`src/rtl/lsu_dccm_pkg.sv`:
```
// Shared types, widths and address helpers for the banked DCCM port controller.
package lsu_dccm_pkg;

  localparam int DCCM_ADDR_W  = 16;
  localparam int DCCM_DATA_W  = 32;
  localparam int DCCM_ECC_W   = 7;
  localparam int DCCM_FDATA_W = DCCM_DATA_W + DCCM_ECC_W;

  // One pending store-buffer write: row-aligned address plus {ecc, data}.
  typedef struct packed {
    logic [DCCM_ADDR_W-1:0]  addr;
    logic [DCCM_FDATA_W-1:0] fdata;
  } wq_entry_t;

  // Bank index: the bits just above the byte-in-row offset.
  function automatic logic [31:0] bank_of(input logic [31:0] addr, input int wb,
                                          input int nbanks);
    return (addr >> wb) & 32'(nbanks - 1);
  endfunction

  // Row identity: everything above the byte-in-row offset.
  function automatic logic [31:0] row_of(input logic [31:0] addr, input int wb);
    return addr >> wb;
  endfunction

endpackage

```
`src/rtl/lsu_dccm_wq.sv`:
```
// Write-drain FIFO; exposes per-entry row matches against the current load.
module lsu_dccm_wq
  import lsu_dccm_pkg::*;
#(
  parameter int DEPTH = 4,
  parameter int WB    = 2
) (
  input  logic             clk,
  input  logic             rst,
  input  logic             push,
  input  wq_entry_t        push_entry,
  input  logic             pop,
  input  logic [31:0]      lo_row,
  input  logic [31:0]      hi_row,
  output wq_entry_t        head,
  output logic             empty,
  output logic             full,
  output logic [DEPTH-1:0] row_match
);

  localparam int PTR_W = (DEPTH > 1) ? $clog2(DEPTH) : 1;

  wq_entry_t        mem [DEPTH];
  logic [DEPTH-1:0] valid, valid_nxt;
  logic [PTR_W-1:0] wr_ptr, rd_ptr;

  function automatic logic [PTR_W-1:0] ptr_inc(input logic [PTR_W-1:0] p);
    return (p == PTR_W'(DEPTH - 1)) ? '0 : p + 1'b1;
  endfunction

  // Occupancy: set the slot being pushed, clear the slot being popped.
  always_comb begin
    valid_nxt = valid;
    if (push) valid_nxt[wr_ptr] = 1'b1;
    if (pop)  valid_nxt[rd_ptr] = 1'b0;
  end

  // Pointer and occupancy registers.
  // NOTE: state registers use non-blocking assignments so every flop samples pre-edge values.
  always_ff @(posedge clk or posedge rst) begin
    if (rst) begin
      valid  <= '0;
      wr_ptr <= '0;
      rd_ptr <= '0;
    end else begin
      valid <= valid_nxt;
      if (push) wr_ptr <= ptr_inc(wr_ptr);
      if (pop)  rd_ptr <= ptr_inc(rd_ptr);
    end
  end

  // Entry storage.
  // NOTE: payload storage is deliberately not reset; the valid bits qualify every use of it.
  always_ff @(posedge clk) begin
    if (push) mem[wr_ptr] <= push_entry;
  end

  // Row match of every live entry against both rows touched by the load.
  always_comb begin
    for (int i = 0; i < DEPTH; i++) begin
      row_match[i] = valid[i] &&
                     ((row_of(32'(mem[i].addr), WB) == lo_row) ||
                      (row_of(32'(mem[i].addr), WB) == hi_row));
    end
  end

  assign head  = mem[rd_ptr];
  assign empty = ~|valid;
  assign full  = &valid;

endmodule

```
`src/rtl/lsu_dccm_bank_ctl.sv`:
```
// N-bank DCCM port controller: load issue, write-drain arbitration, read return.
module lsu_dccm_bank_ctl
  import lsu_dccm_pkg::*;
#(
  parameter int NUM_BANKS  = 4,
  parameter int DATA_W     = DCCM_DATA_W,
  parameter int ECC_W      = DCCM_ECC_W,
  parameter int ADDR_W     = DCCM_ADDR_W,
  parameter int WQ_DEPTH   = 4,
  parameter int STARVE_MAX = 3,
  parameter int RD_LAT     = 1,
  localparam int FDATA_W   = DATA_W + ECC_W
) (
  input  logic                           clk,
  input  logic                           rst,
  input  logic                           freeze_i,
  input  logic                           ld_valid_i,
  output logic                           ld_ready_o,
  input  logic [ADDR_W-1:0]              ld_addr_lo_i,
  input  logic [ADDR_W-1:0]              ld_addr_hi_i,
  input  logic                           wr_valid_i,
  output logic                           wr_ready_o,
  input  logic [ADDR_W-1:0]              wr_addr_i,
  input  logic [FDATA_W-1:0]             wr_data_i,
  output logic                           wq_empty_o,
  output logic [NUM_BANKS-1:0]           bank_rden_o,
  output logic [NUM_BANKS*ADDR_W-1:0]    bank_rd_addr_o,
  output logic [NUM_BANKS-1:0]           bank_wren_o,
  output logic [ADDR_W-1:0]              bank_wr_addr_o,
  output logic [FDATA_W-1:0]             bank_wr_data_o,
  input  logic [NUM_BANKS*FDATA_W-1:0]   bank_rd_data_i,
  output logic                           rd_valid_o,
  output logic [FDATA_W-1:0]             rd_data_lo_o,
  output logic [FDATA_W-1:0]             rd_data_hi_o
);

  localparam int WB        = $clog2(DATA_W / 8);
  localparam int BANK_BITS = $clog2(NUM_BANKS);
  localparam int CNT_W     = $clog2(STARVE_MAX + 1);

  logic [BANK_BITS-1:0] lo_bank, hi_bank, head_bank;
  logic [31:0]          lo_row, hi_row;
  wq_entry_t            push_entry, head;
  logic [WQ_DEPTH-1:0]  row_match;
  logic                 wq_empty, wq_full, push, issue;
  logic                 row_hit, starve_force, ld_accept, conflict;
  logic [CNT_W-1:0]     defer_cnt;

  assign lo_bank   = BANK_BITS'(bank_of(32'(ld_addr_lo_i), WB, NUM_BANKS));
  assign hi_bank   = BANK_BITS'(bank_of(32'(ld_addr_hi_i), WB, NUM_BANKS));
  assign head_bank = BANK_BITS'(bank_of(32'(head.addr), WB, NUM_BANKS));
  assign lo_row    = row_of(32'(ld_addr_lo_i), WB);
  assign hi_row    = row_of(32'(ld_addr_hi_i), WB);

  assign push_entry = '{addr: wr_addr_i, fdata: wr_data_i};
  assign push       = wr_valid_i & ~wq_full;

  lsu_dccm_wq #(
    .DEPTH (WQ_DEPTH),
    .WB    (WB)
  ) u_wq (
    .clk        (clk),
    .rst        (rst),
    .push       (push),
    .push_entry (push_entry),
    .pop        (issue),
    .lo_row     (lo_row),
    .hi_row     (hi_row),
    .head       (head),
    .empty      (wq_empty),
    .full       (wq_full),
    .row_match  (row_match)
  );

  // A load touching a queued row waits so it never reads stale data; the
  // starvation guard steals one load slot so the head write is guaranteed out.
  assign row_hit      = |row_match;
  assign starve_force = ~wq_empty & ~freeze_i & (defer_cnt == CNT_W'(STARVE_MAX));
  assign ld_ready_o   = ~rst & ~freeze_i & ~row_hit & ~starve_force;
  assign ld_accept    = ld_valid_i & ld_ready_o;
  assign conflict     = ld_accept & ~wq_empty &
                        ((head_bank == lo_bank) || (head_bank == hi_bank));
  assign issue        = ~wq_empty & ~freeze_i & ~conflict;

  // Consecutive deferrals of the head write; saturates and holds under freeze.
  always_ff @(posedge clk or posedge rst) begin
    if (rst) begin
      defer_cnt <= '0;
    end else if (issue) begin
      defer_cnt <= '0;
    end else if (conflict && (defer_cnt != CNT_W'(STARVE_MAX))) begin
      defer_cnt <= defer_cnt + 1'b1;
    end
  end

  // Per-bank read/write strobes and read addresses.
  // NOTE: every output of this block gets a default first, so no path leaves a latch behind.
  always_comb begin
    bank_rden_o = '0;
    bank_wren_o = '0;
    for (int b = 0; b < NUM_BANKS; b++) begin
      bank_rd_addr_o[b*ADDR_W +: ADDR_W] =
        (BANK_BITS'(b) == lo_bank) ? ld_addr_lo_i : ld_addr_hi_i;
    end
    if (ld_accept) begin
      bank_rden_o[lo_bank] = 1'b1;
      bank_rden_o[hi_bank] = 1'b1;
    end
    if (issue) bank_wren_o[head_bank] = 1'b1;
  end

  assign bank_wr_addr_o = head.addr;
  assign bank_wr_data_o = head.fdata;
  assign wr_ready_o     = ~wq_full;
  assign wq_empty_o     = wq_empty;

  logic                 s1_valid;
  logic [BANK_BITS-1:0] s1_lo_bank, s1_hi_bank;
  logic [FDATA_W-1:0]   lo_mux, hi_mux;

  // First return stage: remember which banks the accepted load hit.
  always_ff @(posedge clk or posedge rst) begin
    if (rst) begin
      s1_valid   <= 1'b0;
      s1_lo_bank <= '0;
      s1_hi_bank <= '0;
    end else begin
      s1_valid <= ld_accept;
      if (ld_accept) begin
        s1_lo_bank <= lo_bank;
        s1_hi_bank <= hi_bank;
      end
    end
  end

  assign lo_mux = bank_rd_data_i[s1_lo_bank*FDATA_W +: FDATA_W];
  assign hi_mux = bank_rd_data_i[s1_hi_bank*FDATA_W +: FDATA_W];

  if (RD_LAT == 1) begin : g_rd_lat1
    assign rd_valid_o   = s1_valid;
    assign rd_data_lo_o = lo_mux;
    assign rd_data_hi_o = hi_mux;
  end else begin : g_rd_lat2
    // Optional output register stage for timing closure on the SRAM data path.
    always_ff @(posedge clk or posedge rst) begin
      if (rst) begin
        rd_valid_o   <= 1'b0;
        rd_data_lo_o <= '0;
        rd_data_hi_o <= '0;
      end else begin
        rd_valid_o <= s1_valid;
        if (s1_valid) begin
          rd_data_lo_o <= lo_mux;
          rd_data_hi_o <= hi_mux;
        end
      end
    end
  end

endmodule

```
`config.mk`:
```
export PLATFORM = asap7
export DESIGN_NAME = lsu_dccm_bank_ctl
export DESIGN_NICKNAME = d
export VERILOG_FILES = /design/src/rtl/lsu_dccm_pkg.sv /design/src/rtl/lsu_dccm_wq.sv /design/src/rtl/lsu_dccm_bank_ctl.sv
export SDC_FILE = /design/constraint.sdc
export NUM_CORES = 1
export LEC_CHECK = 0
export ABC_AREA = 1
export BUFFER_PORTS_ARGS = -buffer_cell BUFx4_ASAP7_75t_R
export CAP_MARGIN = 20
export CELL_PAD_IN_SITES_DETAIL_PLACEMENT = 1
export CELL_PAD_IN_SITES_GLOBAL_PLACEMENT = 2
export CORE_MARGIN = 1
export CORE_UTILIZATION = 36
export CORNER = BC
export DETAILED_ROUTE_END_ITERATION = 12
export GPL_TIMING_DRIVEN = 0
export PLACE_DENSITY_LB_ADDON = 0.1
export SETUP_SLACK_MARGIN = 5.0
export SYNTH_ARGS = -nofsm -noshare
export SYNTH_HDL_FRONTEND = slang
export SYNTH_SLANG_ARGS = --single-unit
```
`constraint.sdc`:
```
# times in ps, capacitances in fF
create_clock -name clk -period 598 [get_ports clk]
set_input_delay 29.9 -clock clk [delete_from_list [all_inputs] [get_ports clk]]
set_output_delay 29.9 -clock clk [all_outputs]
set_load 2 [all_outputs]
```
==> results of run 1 <==
## placed cells by master, fill, tap and decap left out, types with 3 or more instances in the layout
| cell type | count |
|---|---|
| AND2x2 | 90 |
| AND3x1 | 21 |
| AOI21x1 | 86 |
| DFFHQNx1 | 220 |
| AO22x1 | 54 |
| OAI21x1 | 6 |
| BUFx16f | 12 |
| INVx2 | 3 |
| DFFASRHQNx1 | 15 |
| XOR2x1 | 4 |
| XNOR2x2 | 47 |
| XNOR2x1 | 9 |
| NOR3x1 | 7 |
| BUFx6f | 5 |
| NOR2x1 | 339 |
| BUFx3 | 29 |
| BUFx2 | 239 |
| AND2x4 | 5 |
| XOR2x2 | 72 |
| BUFx8 | 3 |
| BUFx4 | 432 |
| TIEHIx1 | 15 |
| AO221x1 | 53 |
| INVx1 | 407 |
| BUFx4f | 9 |
| AO21x1 | 519 |
| NAND2x1 | 71 |
| NOR2x2 | 8 |
| NAND3x1 | 5 |
## cell families after synthesis
| logic type | synth area share |
|---|---|
| AOI/OAI and AO/OA | 0.293 |
| xor gates and xnor gates | 0.0875 |
| buffers and inverters | 0.129 |
| other | 0.000179 |
| DFF | 0.286 |
| and+or+nand+nor | 0.204 |
## cell usage after synthesis, types with 7 or more instances
cell type,n
DFFHQNx1,220
NOR3x1,7
AND3x1,21
AO22x1,54
AO221x1,53
AND2x2,90
NAND2x1,71
XNOR2x2,47
INVx1,407
BUFx3,29
BUFx2,125
AO21x1,519
DFFASRHQNx1,15
AOI21x1,86
NOR2x2,8
XOR2x2,72
XNOR2x1,9
NOR2x1,339
## worst max path at each step
stage                     slack [ps]              to      startpoint
after floorplan                  336  bank_wren_o[0]  u_wq.rd_ptr[1]
after global placement           290  bank_wren_o[3]  u_wq.rd_ptr[1]
after detailed placement         289  bank_wren_o[2]  u_wq.rd_ptr[1]
after CTS                        218  bank_wren_o[2]  u_wq.rd_ptr[1]
after global routing             208  bank_wren_o[2]  u_wq.rd_ptr[1]
final                            219  bank_wren_o[2]  u_wq.rd_ptr[1]
## worst min-delay path: stages
cell    delay [ps]
BUFx2           11
BUFx4           19
OA21x2          17
## registers in the layout, indices dropped and copies added, names as in the netlist
name	flops
u_wq.mem	220
u_wq.valid	4
defer_cnt	2
u_wq.rd_ptr	2
rd_valid_o	1
s1_lo_bank	2
u_wq.wr_ptr	2
s1_hi_bank	2
## repair_timing
item	CTS	global route
hold buffers	112	0
setup buffers	0	0
endpoints found under the hold margin	72	0
gates resized for setup	0	0
## cell type report
cell class | instances | area (µm²)
Timing Repair Buffer | 542 | 52.1
Buffer | 167 | 13.3
Multi-Input combinational cell | 1405 | 143
Sequential cell | 235 | 69.8
Tie cell | 15 | 0.656
Inverter | 412 | 18.2
Clock inverter | 3 | 0.292
Tap cell | 241 | 7.03
Clock buffer | 21 | 5.31
Fill cell | 4831 | 364
## stage by stage
step | worst slack, ps | instances | power, µW | utilization | area [µm²]
CTS | 218 | 3041 | 4550 | 0.459 | 309
finish | 219 | 3041 | 4530 | 0.459 | 309
global route | 208 | 3041 | 4680 | 0.459 | 309
detailed placement | 289 | 2905 | 4070 | 0.439 | 296
floorplan | 336 | 2234 | 3310 | - | 245
global placement | 290 | 2905 | 4040 | 0.439 | 296
## per-layer routing
| layer | up-vias | routed length (µm) |
|---|---|---|
| M1 | 8127 | - |
| M2 | 11500 | 3290 |
| M3 | 1048 | 3980 |
| M4 | 300 | 677 |
| M5 | 2 | 341 |
| M6 | 0 | 0 |
| M7 | - | 0 |
## where the power goes
part	switching, µW	internal (µW)	leakage, µW	total, µW
Clock	220	248	0.00540	468
Sequential	215	1120	0.0362	1340
Combinational	1300	1430	0.142	2720
==> impl_metrics.py, run 1 <==
metrics = {
    "clocking": {
        "cts_made_buffers": 14,
        "clock_latency_ps": 63,
        "clock_path_buffers": 3,
        "cts.sinks": 235,
        "cts_tree": "built",
        "cts_max_level": 1,
        "cts_root_buf": "BUFx8",
        "clkTransAtPathRegs_ps": 16,
    },
    "die": {
        "ioPinCount": 457,
        "start_util": 0.362,
        "fp.dieH_um": 28.0,
        "die_w_um": 28.0,
        "rows": 96,
        "die_area_um2": 786,
        "core_um2": 673,
    },
    "grt": {
        "grt_pass1_wl_um": 12100,
        "grt_pass1_vias": 20300,
        "grt.total_usage": 0.123,
        "grtUsagem3": 0.257,
        "busiest_layer": "M2",
        "grt_max_degree": 26,
        "grt_use_m2": 0.275,
        "grt_overflow_total": 0,
        "grt_util_m4": 0.0369,
    },
    "worst_setup_path": {
        "path_common_cell": "NOR2x2",
        "cp-end-kind": "output port",
        "arrival_ps": 349,
        "start_kind": "register",
        "r2r_cells": 11,
        "crit_chain": "INVx4 > NOR2x2 > AO22x2 > NOR2x2 > XOR2x2 > NOR2x2 > NOR2x2 > INVx2 > AOI21x1 > BUFx6f > AND2x4 > BUFx4",
        "critPathKind": "reg -> out",
        "required_ps": 568,
        "cp.depth": 12,
        "r2r-end": "u_wq.valid[2]",
        "r2r_slack_ps": 323,
        "cpPeakStageDelay_ps": 66,
        "reg2reg_from": "u_wq.rd_ptr[1]",
        "crit_fanout": 10,
        "cp_slowest_cell": "DFFASRHQNx1",
        "critPathTopFamily": "simple AND/OR/NAND/NOR gates",
        "critPathBufInv": 4,
    },
    "drt": {
        "viasPerCell": 6.89,
        "first_pass_iters": 4,
        "drtAntennaViolNets": 0,
        "vias": 21000,
        "drt_iter0_markers": 319,
        "drcViolationCount": 0,
        "wl_um": 8280,
        "wl_per_cell_um": 2.72,
    },
    "layout": {
        "final_layout_size_suffix_gt1_frac": 0.344,
        "layout.nets": 3040,
        "area_growth_syn_to_layout_pct": 26.8,
        "n_antenna_cell": 0,
    },
    "run": {
        "cap_violations": 0,
    },
    "power": {
        "pwr_density_cell_mw_per_mm2": 14600,
        "p_leak_uw": 0.184,
        "peakVddDrop_uv": 4090,
    },
    "timing": {
        "setup_viol": 0,
        "hold_viol": 0,
        "worst_pin_slew_ps": 107,
        "fin_skew_ps": 5.88,
        "finalCritPeriodShare": 0.633,
        "fin_tns_setup_ps": 0,
        "whs_ps": 4.97,
        "slew_viol_final": 0,
        "fmax_mhz": 2640,
        "maxSlewHeadroom": 0.665,
        "rsz0062_at_grt": "false",
        "fin_crit_ps": 379,
    },
    "placement": {
        "numPortBuffers": 430,
        "hpwl_um": 6550,
        "place_congestion": 0.589,
    },
    "logic_synthesis": {
        "synth_area_leaders": "DFFHQNx1 (26%), AO21x1 (19%), NOR2x1 (12%), INVx1 (7.3%), XOR2x2 (4.7%)",
        "yosys.area.top_type": "DFFHQNx1",
        "ys_warn_count": 1,
        "synth-main-ff-cell": "DFFHQNx1",
        "synthArstFlopShare": 0.0638,
        "syn-mean-instance-area_um2": 0.110,
        "ys_types": 34,
        "synth_area_um2": 244,
        "synth_seq_cells": 235,
        "synth_top_area_share": 0.263,
        "ys_seq_area_frac": 0.286,
        "syn_inst": 2220,
    },
    "min_path": {
        "hold_class": "in -> reg",
        "hold_path_depth": 3,
        "worstHoldEndpoint": "u_wq.mem[0][41]",
        "min_from": "wr_addr_i[2]",
    },
    "status": {
        "status": "complete, no violations",
    },
}
Note: power is estimated with default switching activity, not from simulation.
==> run 2: changes to the inputs <==
CORE_UTILIZATION = 33   (was 36)
clock period = 390 ps   (was 598 ps; I/O delays follow)
==> impl_metrics.py, run 2 (synthesis gave the netlist of run 1 again) <==
metrics = {
    "die": {
        "ioPinCount": 457,
        "die_w_um": 29.2,
        "fp.dieH_um": 29.2,
        "rows": 100,
        "die_area_um2": 852,
        "core_um2": 733,
        "start_util": 0.333,
    },
    "timing": {
        "fmax_mhz": 2690,
        "slew_viol_final": 0,
        "fin_tns_setup_ps": 0,
        "hold_viol": 1,
        "maxSlewHeadroom": 0.664,
        "worst_pin_slew_ps": 107,
        "rsz0062_at_grt": "false",
        "whs_ps": -0.367,
        "fin_crit_ps": 372,
        "fin_skew_ps": 10.1,
        "finalCritPeriodShare": 0.954,
        "setup_viol": 0,
    },
    "layout": {
        "layout.nets": 3101,
        "final_cell_mix": "AO21x1 (519), BUFx4 (432), INVx1 (407)",
        "regMostFlops": "u_wq.mem",
        "reg_top3": "u_wq.mem: 220 flops, u_wq.valid: 4 flops",
        "regArea_um2": 69.8,
        "fin_cells": 3112,
        "n_antenna_cell": 0,
        "area_growth_syn_to_layout_pct": 28.6,
        "layout_commonest_cell": "AO21x1",
        "final_layout_size_suffix_gt1_frac": 0.358,
        "fill_cells": 5102,
        "post-route-util": 0.428,
        "multiInputGateArea_um2": 143,
        "largest_reg_flops": 220,
    },
    "clocking": {
        "clock_latency_ps": 69,
        "cts.sinks": 235,
        "cts_root_buf": "BUFx8",
        "cts_tree": "built",
        "cts.repair.resized": 0,
        "cts_made_buffers": 14,
        "clkTransAtPathRegs_ps": 27,
        "clock_path_buffers": 3,
        "cts_max_level": 1,
    },
    "worst_setup_path": {
        "reg2reg_from": "u_wq.rd_ptr[0]",
        "r2r_slack_ps": 114,
        "cp_slowest_cell": "DFFASRHQNx1",
        "path_common_cell": "NOR2x2",
        "critPathKind": "reg -> out",
        "cpPeakStageDelay_ps": 65,
        "crit_start": "u_wq.rd_ptr[0]",
        "cp-end-kind": "output port",
        "r2r-end": "u_wq.valid[2]",
        "required_ps": 371,
        "start_kind": "register",
        "endpoint": "bank_wren_o[3]",
        "crit_fanout": 10,
        "arrival_ps": 352,
        "r2r_cells": 10,
        "crit_chain": "NOR2x2 > AO22x2 > NOR2x2 > XOR2x2 > NOR2x2 > NOR2x2 > INVx2 > AOI21x1 > BUFx6f > AND2x4 > BUFx4",
    },
    "drt": {
        "viasPerCell": 6.88,
        "wl_um": 8650,
        "drtAntennaViolNets": 0,
        "drcViolationCount": 0,
        "first_pass_iters": 4,
        "wl_per_cell_um": 2.78,
        "vias": 21400,
        "drt_iter0_markers": 280,
    },
    "grt": {
        "busiest_layer": "M2",
        "grt_max_degree": 25,
        "grt_overflow_total": 0,
        "grt_pass1_vias": 20500,
        "grt_util_m4": 0.0285,
        "grt.total_usage": 0.118,
        "grt_use_m2": 0.262,
        "grt_pass1_wl_um": 12500,
        "grtUsagem3": 0.255,
    },
    "power": {
        "p_leak_uw": 0.186,
        "pwr_density_cell_mw_per_mm2": 22500,
        "peakVddDrop_uv": 6030,
    },
    "placement": {
        "place_congestion": 0.595,
        "numPortBuffers": 430,
        "dp_cells": 2915,
        "hpwl_um": 6840,
    },
    "status": {
        "status": "finished, violations left",
        "violations": "negative hold slack",
    },
    "min_path": {
        "hold_class": "in -> reg",
    },
    "run": {
        "cap_violations": 0,
    },
}
## run 2: area by class of cell
cell class                      count  share of cell area
Multi-Input combinational cell   1405               0.455
Sequential cell                   235               0.223
Timing Repair Buffer              603               0.180
Inverter                          412              0.0579
Buffer                            167              0.0423
Tap cell                          251              0.0233
Clock buffer                       19              0.0154
Tie cell                           15             0.00209
Clock inverter                      5             0.00135
## run 2: stage by stage
step | setup WS [ps] | hold WS (ps) | area [µm²] | power [µW]
2_1_floorplan | 138 | 23.1 | 245 | 5070
3_3_place_gp | 89.6 | 41.2 | 296 | 6230
3_5_place_dp | 84.4 | 41.4 | 296 | 6270
4_1_cts | 13.4 | 0.362 | 313 | 7110
5_1_grt | 8.09 | 1.89 | 314 | 7320
6_report | 18.0 | -0.367 | 314 | 7070
## run 2: how the worst min path moves through the flow
stage                              from  slack, ps  cells past startpoint               to
after floorplan           wr_data_i[24]         23                      1  u_wq.mem[1][24]
after global placement    wr_addr_i[13]         41                      2  u_wq.mem[1][52]
after detailed placement  wr_data_i[17]         41                      2  u_wq.mem[1][17]
after CTS                    ld_valid_i        0.4                      5   u_wq.rd_ptr[1]
after global routing         ld_valid_i          2                      5   u_wq.rd_ptr[1]
final                     wr_addr_i[14]       -0.4                      5  u_wq.mem[0][53]
## run 2: repair_timing
action / in CTS / in global routing
hold endpoints to repair: 242 / 2
setup buffers: 0 / 2
setup endpoints to repair: 0 / 4
hold buffers: 169 / 2
## run 2: where the power goes
| part | total [µW] | internal (µW) | switching, µW | leakage, µW |
|---|---|---|---|---|
| clock network | 687 | 350 | 338 | 0.00504 |
| logic | 4330 | 2290 | 2040 | 0.145 |
| registers | 2050 | 1720 | 325 | 0.0362 |
| total | 7070 | 4370 | 2700 | 0.186 |
## run 2: critical path: cells and delay by family, from the launching register on
| family | cells | cell delay (ps) |
|---|---|---|
| xor gates and xnor gates | 1 | 31 |
| AOI/OAI and AO/OA | 2 | 50 |
| and+or+nand+nor | 5 | 85 |
| DFF | 1 | 65 |
| buffers and inverters | 3 | 49 |
## run 2: per-layer routing
layer,wire (µm),vias to the layer above
M1,-,8242
M2,3460,11800
M3,4270,1028
M4,607,304
M5,312,0
M6,0,0
M7,0,-
==> run 3: changes to the inputs <==
GPL_TIMING_DRIVEN = default   (was 0)
==> impl_metrics.py, run 3 (synthesis gave the netlist of run 1 again) <==
metrics = {
    "timing": {
        "maxSlewHeadroom": 0.370,
        "slew_viol_final": 0,
        "fin_crit_ps": 354,
        "hold_viol": 0,
        "fin_skew_ps": 7.81,
        "setup_viol": 0,
        "post-route-worst-setup-slack_ps": 36.1,
        "rsz0062_at_grt": "false",
        "worst_pin_slew_ps": 202,
        "finalCritPeriodShare": 0.907,
        "fmax_mhz": 2830,
        "fin_tns_setup_ps": 0,
    },
    "worst_setup_path": {
        "required_ps": 371,
        "cp-end-kind": "output port",
        "cp_slowest_cell": "DFFHQNx1",
        "crit_fanout": 11,
        "critPathTopFamily": "simple AND/OR/NAND/NOR gates",
        "critPathKind": "reg -> out",
        "r2r_slack_ps": 95,
        "arrival_ps": 334,
        "start_kind": "register",
        "crit_chain": "XOR2x2 > NAND2x1 > NOR2x1 > NAND2x1 > NOR2x1 > OAI21x1 > NAND3x1 > NOR3x1 > AOI21x1 > BUFx6f > AND2x4 > BUFx4",
        "critPathBufInv": 2,
        "cpPeakStageDelay_ps": 53,
    },
    "die": {
        "start_util": 0.333,
        "die_area_um2": 852,
        "rows": 100,
        "core_um2": 733,
        "die_w_um": 29.2,
        "ioPinCount": 457,
        "fp.dieH_um": 29.2,
    },
    "layout": {
        "regArea_um2": 69.8,
        "fill_cells": 4998,
        "final_cell_mix": "AO21x1 (519), BUFx4 (456), INVx1 (405)",
        "regMostFlops": "u_wq.mem",
        "layout_commonest_cell": "AO21x1",
        "fin_cells": 3007,
        "n_antenna_cell": 0,
        "layout.nets": 2996,
        "area_growth_syn_to_layout_pct": 26.3,
        "fin_area_um2": 308,
        "reg_top3": "u_wq.mem: 220 flops, u_wq.valid: 4 flops",
        "final_layout_size_suffix_gt1_frac": 0.336,
        "largest_reg_flops": 220,
        "multiInputGateArea_um2": 143,
    },
    "clocking": {
        "clock_latency_ps": 66,
        "cts_root_buf": "BUFx8",
        "cts_made_buffers": 14,
        "clock_path_buffers": 3,
        "cts.sinks": 235,
        "cts_tree": "built",
        "cts.repair.resized": 0,
        "cts_max_level": 1,
        "clkTransAtPathRegs_ps": 16,
    },
    "drt": {
        "wl_um": 7880,
        "drcViolationCount": 0,
        "drt_iter0_markers": 335,
        "vias": 20300,
        "first_pass_iters": 3,
        "drtAntennaViolNets": 0,
        "wl_per_cell_um": 2.62,
        "viasPerCell": 6.75,
    },
    "placement": {
        "postPlaceCellArea_um2": 288,
        "dp_cells": 2803,
        "numPortBuffers": 456,
        "place_ws_ps": 79.3,
        "place_congestion": 0.563,
        "hpwl_um": 5780,
    },
    "run": {
        "cap_violations": 0,
    },
    "power": {
        "p_leak_uw": 0.183,
        "pwr_density_cell_mw_per_mm2": 22800,
        "peakVddDrop_uv": 6980,
    },
    "status": {
        "status": "complete, no violations",
    },
    "grt": {
        "grt_max_degree": 80,
        "grt_overflow_total": 0,
        "grt.total_usage": 0.108,
        "grt_pass1_vias": 19600,
        "grt_pass1_wl_um": 11600,
    },
    "min_path": {
        "hold_class": "in -> async",
    },
}
-- run 3: final timing paths --
| check | start | to | depth (start not counted) |
|---|---|---|---|
| min in group clk | wr_data_i[22] | u_wq.mem[3][22] | 5 |
| setup reg to reg | u_wq.valid[3] | u_wq.mem[0][22] | 9 |
| hold / removal | rst | u_wq.wr_ptr[0] | 5 |
| hold reg to reg | u_wq.mem[0][29] | u_wq.mem[0][29] | 2 |
| max in group asynchronous | rst | s1_hi_bank[1] | 5 |
| setup / recovery | u_wq.mem[1][44] | bank_wren_o[3] | 12 |
-- run 3: worst reg2reg max path, stage delays in order (launching register included) --
cell         delay [ps]
DFFASRHQNx1          55
INVx1                18
AND4x1               20
INVx2                10
AND2x2               19
INVx1                 9
OR3x4                68
BUFx6f               48
NOR2x1               28
AO21x1               13
-- run 3: cell type report --
type / count / area share
Clock buffer: 22 / 0.0189
Clock inverter: 2 / 0.00218
Inverter: 412 / 0.0590
Multi-Input combinational cell: 1405 / 0.464
Sequential cell: 235 / 0.227
Tap cell: 251 / 0.0237
Tie cell: 15 / 0.00213
Timing Repair Buffer: 665 / 0.204
-- run 3: report_power, final --
| group | internal, µW | switching [µW] | total, µW | leakage, µW |
|---|---|---|---|---|
| logic | 2250 | 1970 | 4220 | 0.140 |
| clock network | 423 | 345 | 768 | 0.00599 |
| registers | 1720 | 310 | 2030 | 0.0362 |
| total | 4400 | 2620 | 7020 | 0.183 |
-- run 3: metal layers --
metal | GRT usage | routed length [µm]
M3 | 0.222 | 3710
M6 | 0 | 0
M4 | 0.0293 | 566
M2 | 0.246 | 3240
M7 | 0 | 0
M5 | 0.0285 | 361
-- run 3: metrics by stage --
stage	power, µW	util	hold slack [ps]
2_1_floorplan	5070	-	23.1
5_1_grt	7290	0.420	0.904
6_report	7020	0.420	2.47
4_1_cts	7060	0.420	1.00
3_5_place_dp	6130	0.393	41.4
3_3_place_gp	6100	0.393	41.3
-- run 3: repair_timing --
item / CTS / global route
setup buffers: 0 / 5
endpoints found under the hold margin: 243 / 0
hold buffers: 175 / 0
setup endpoints to repair: 0 / 4
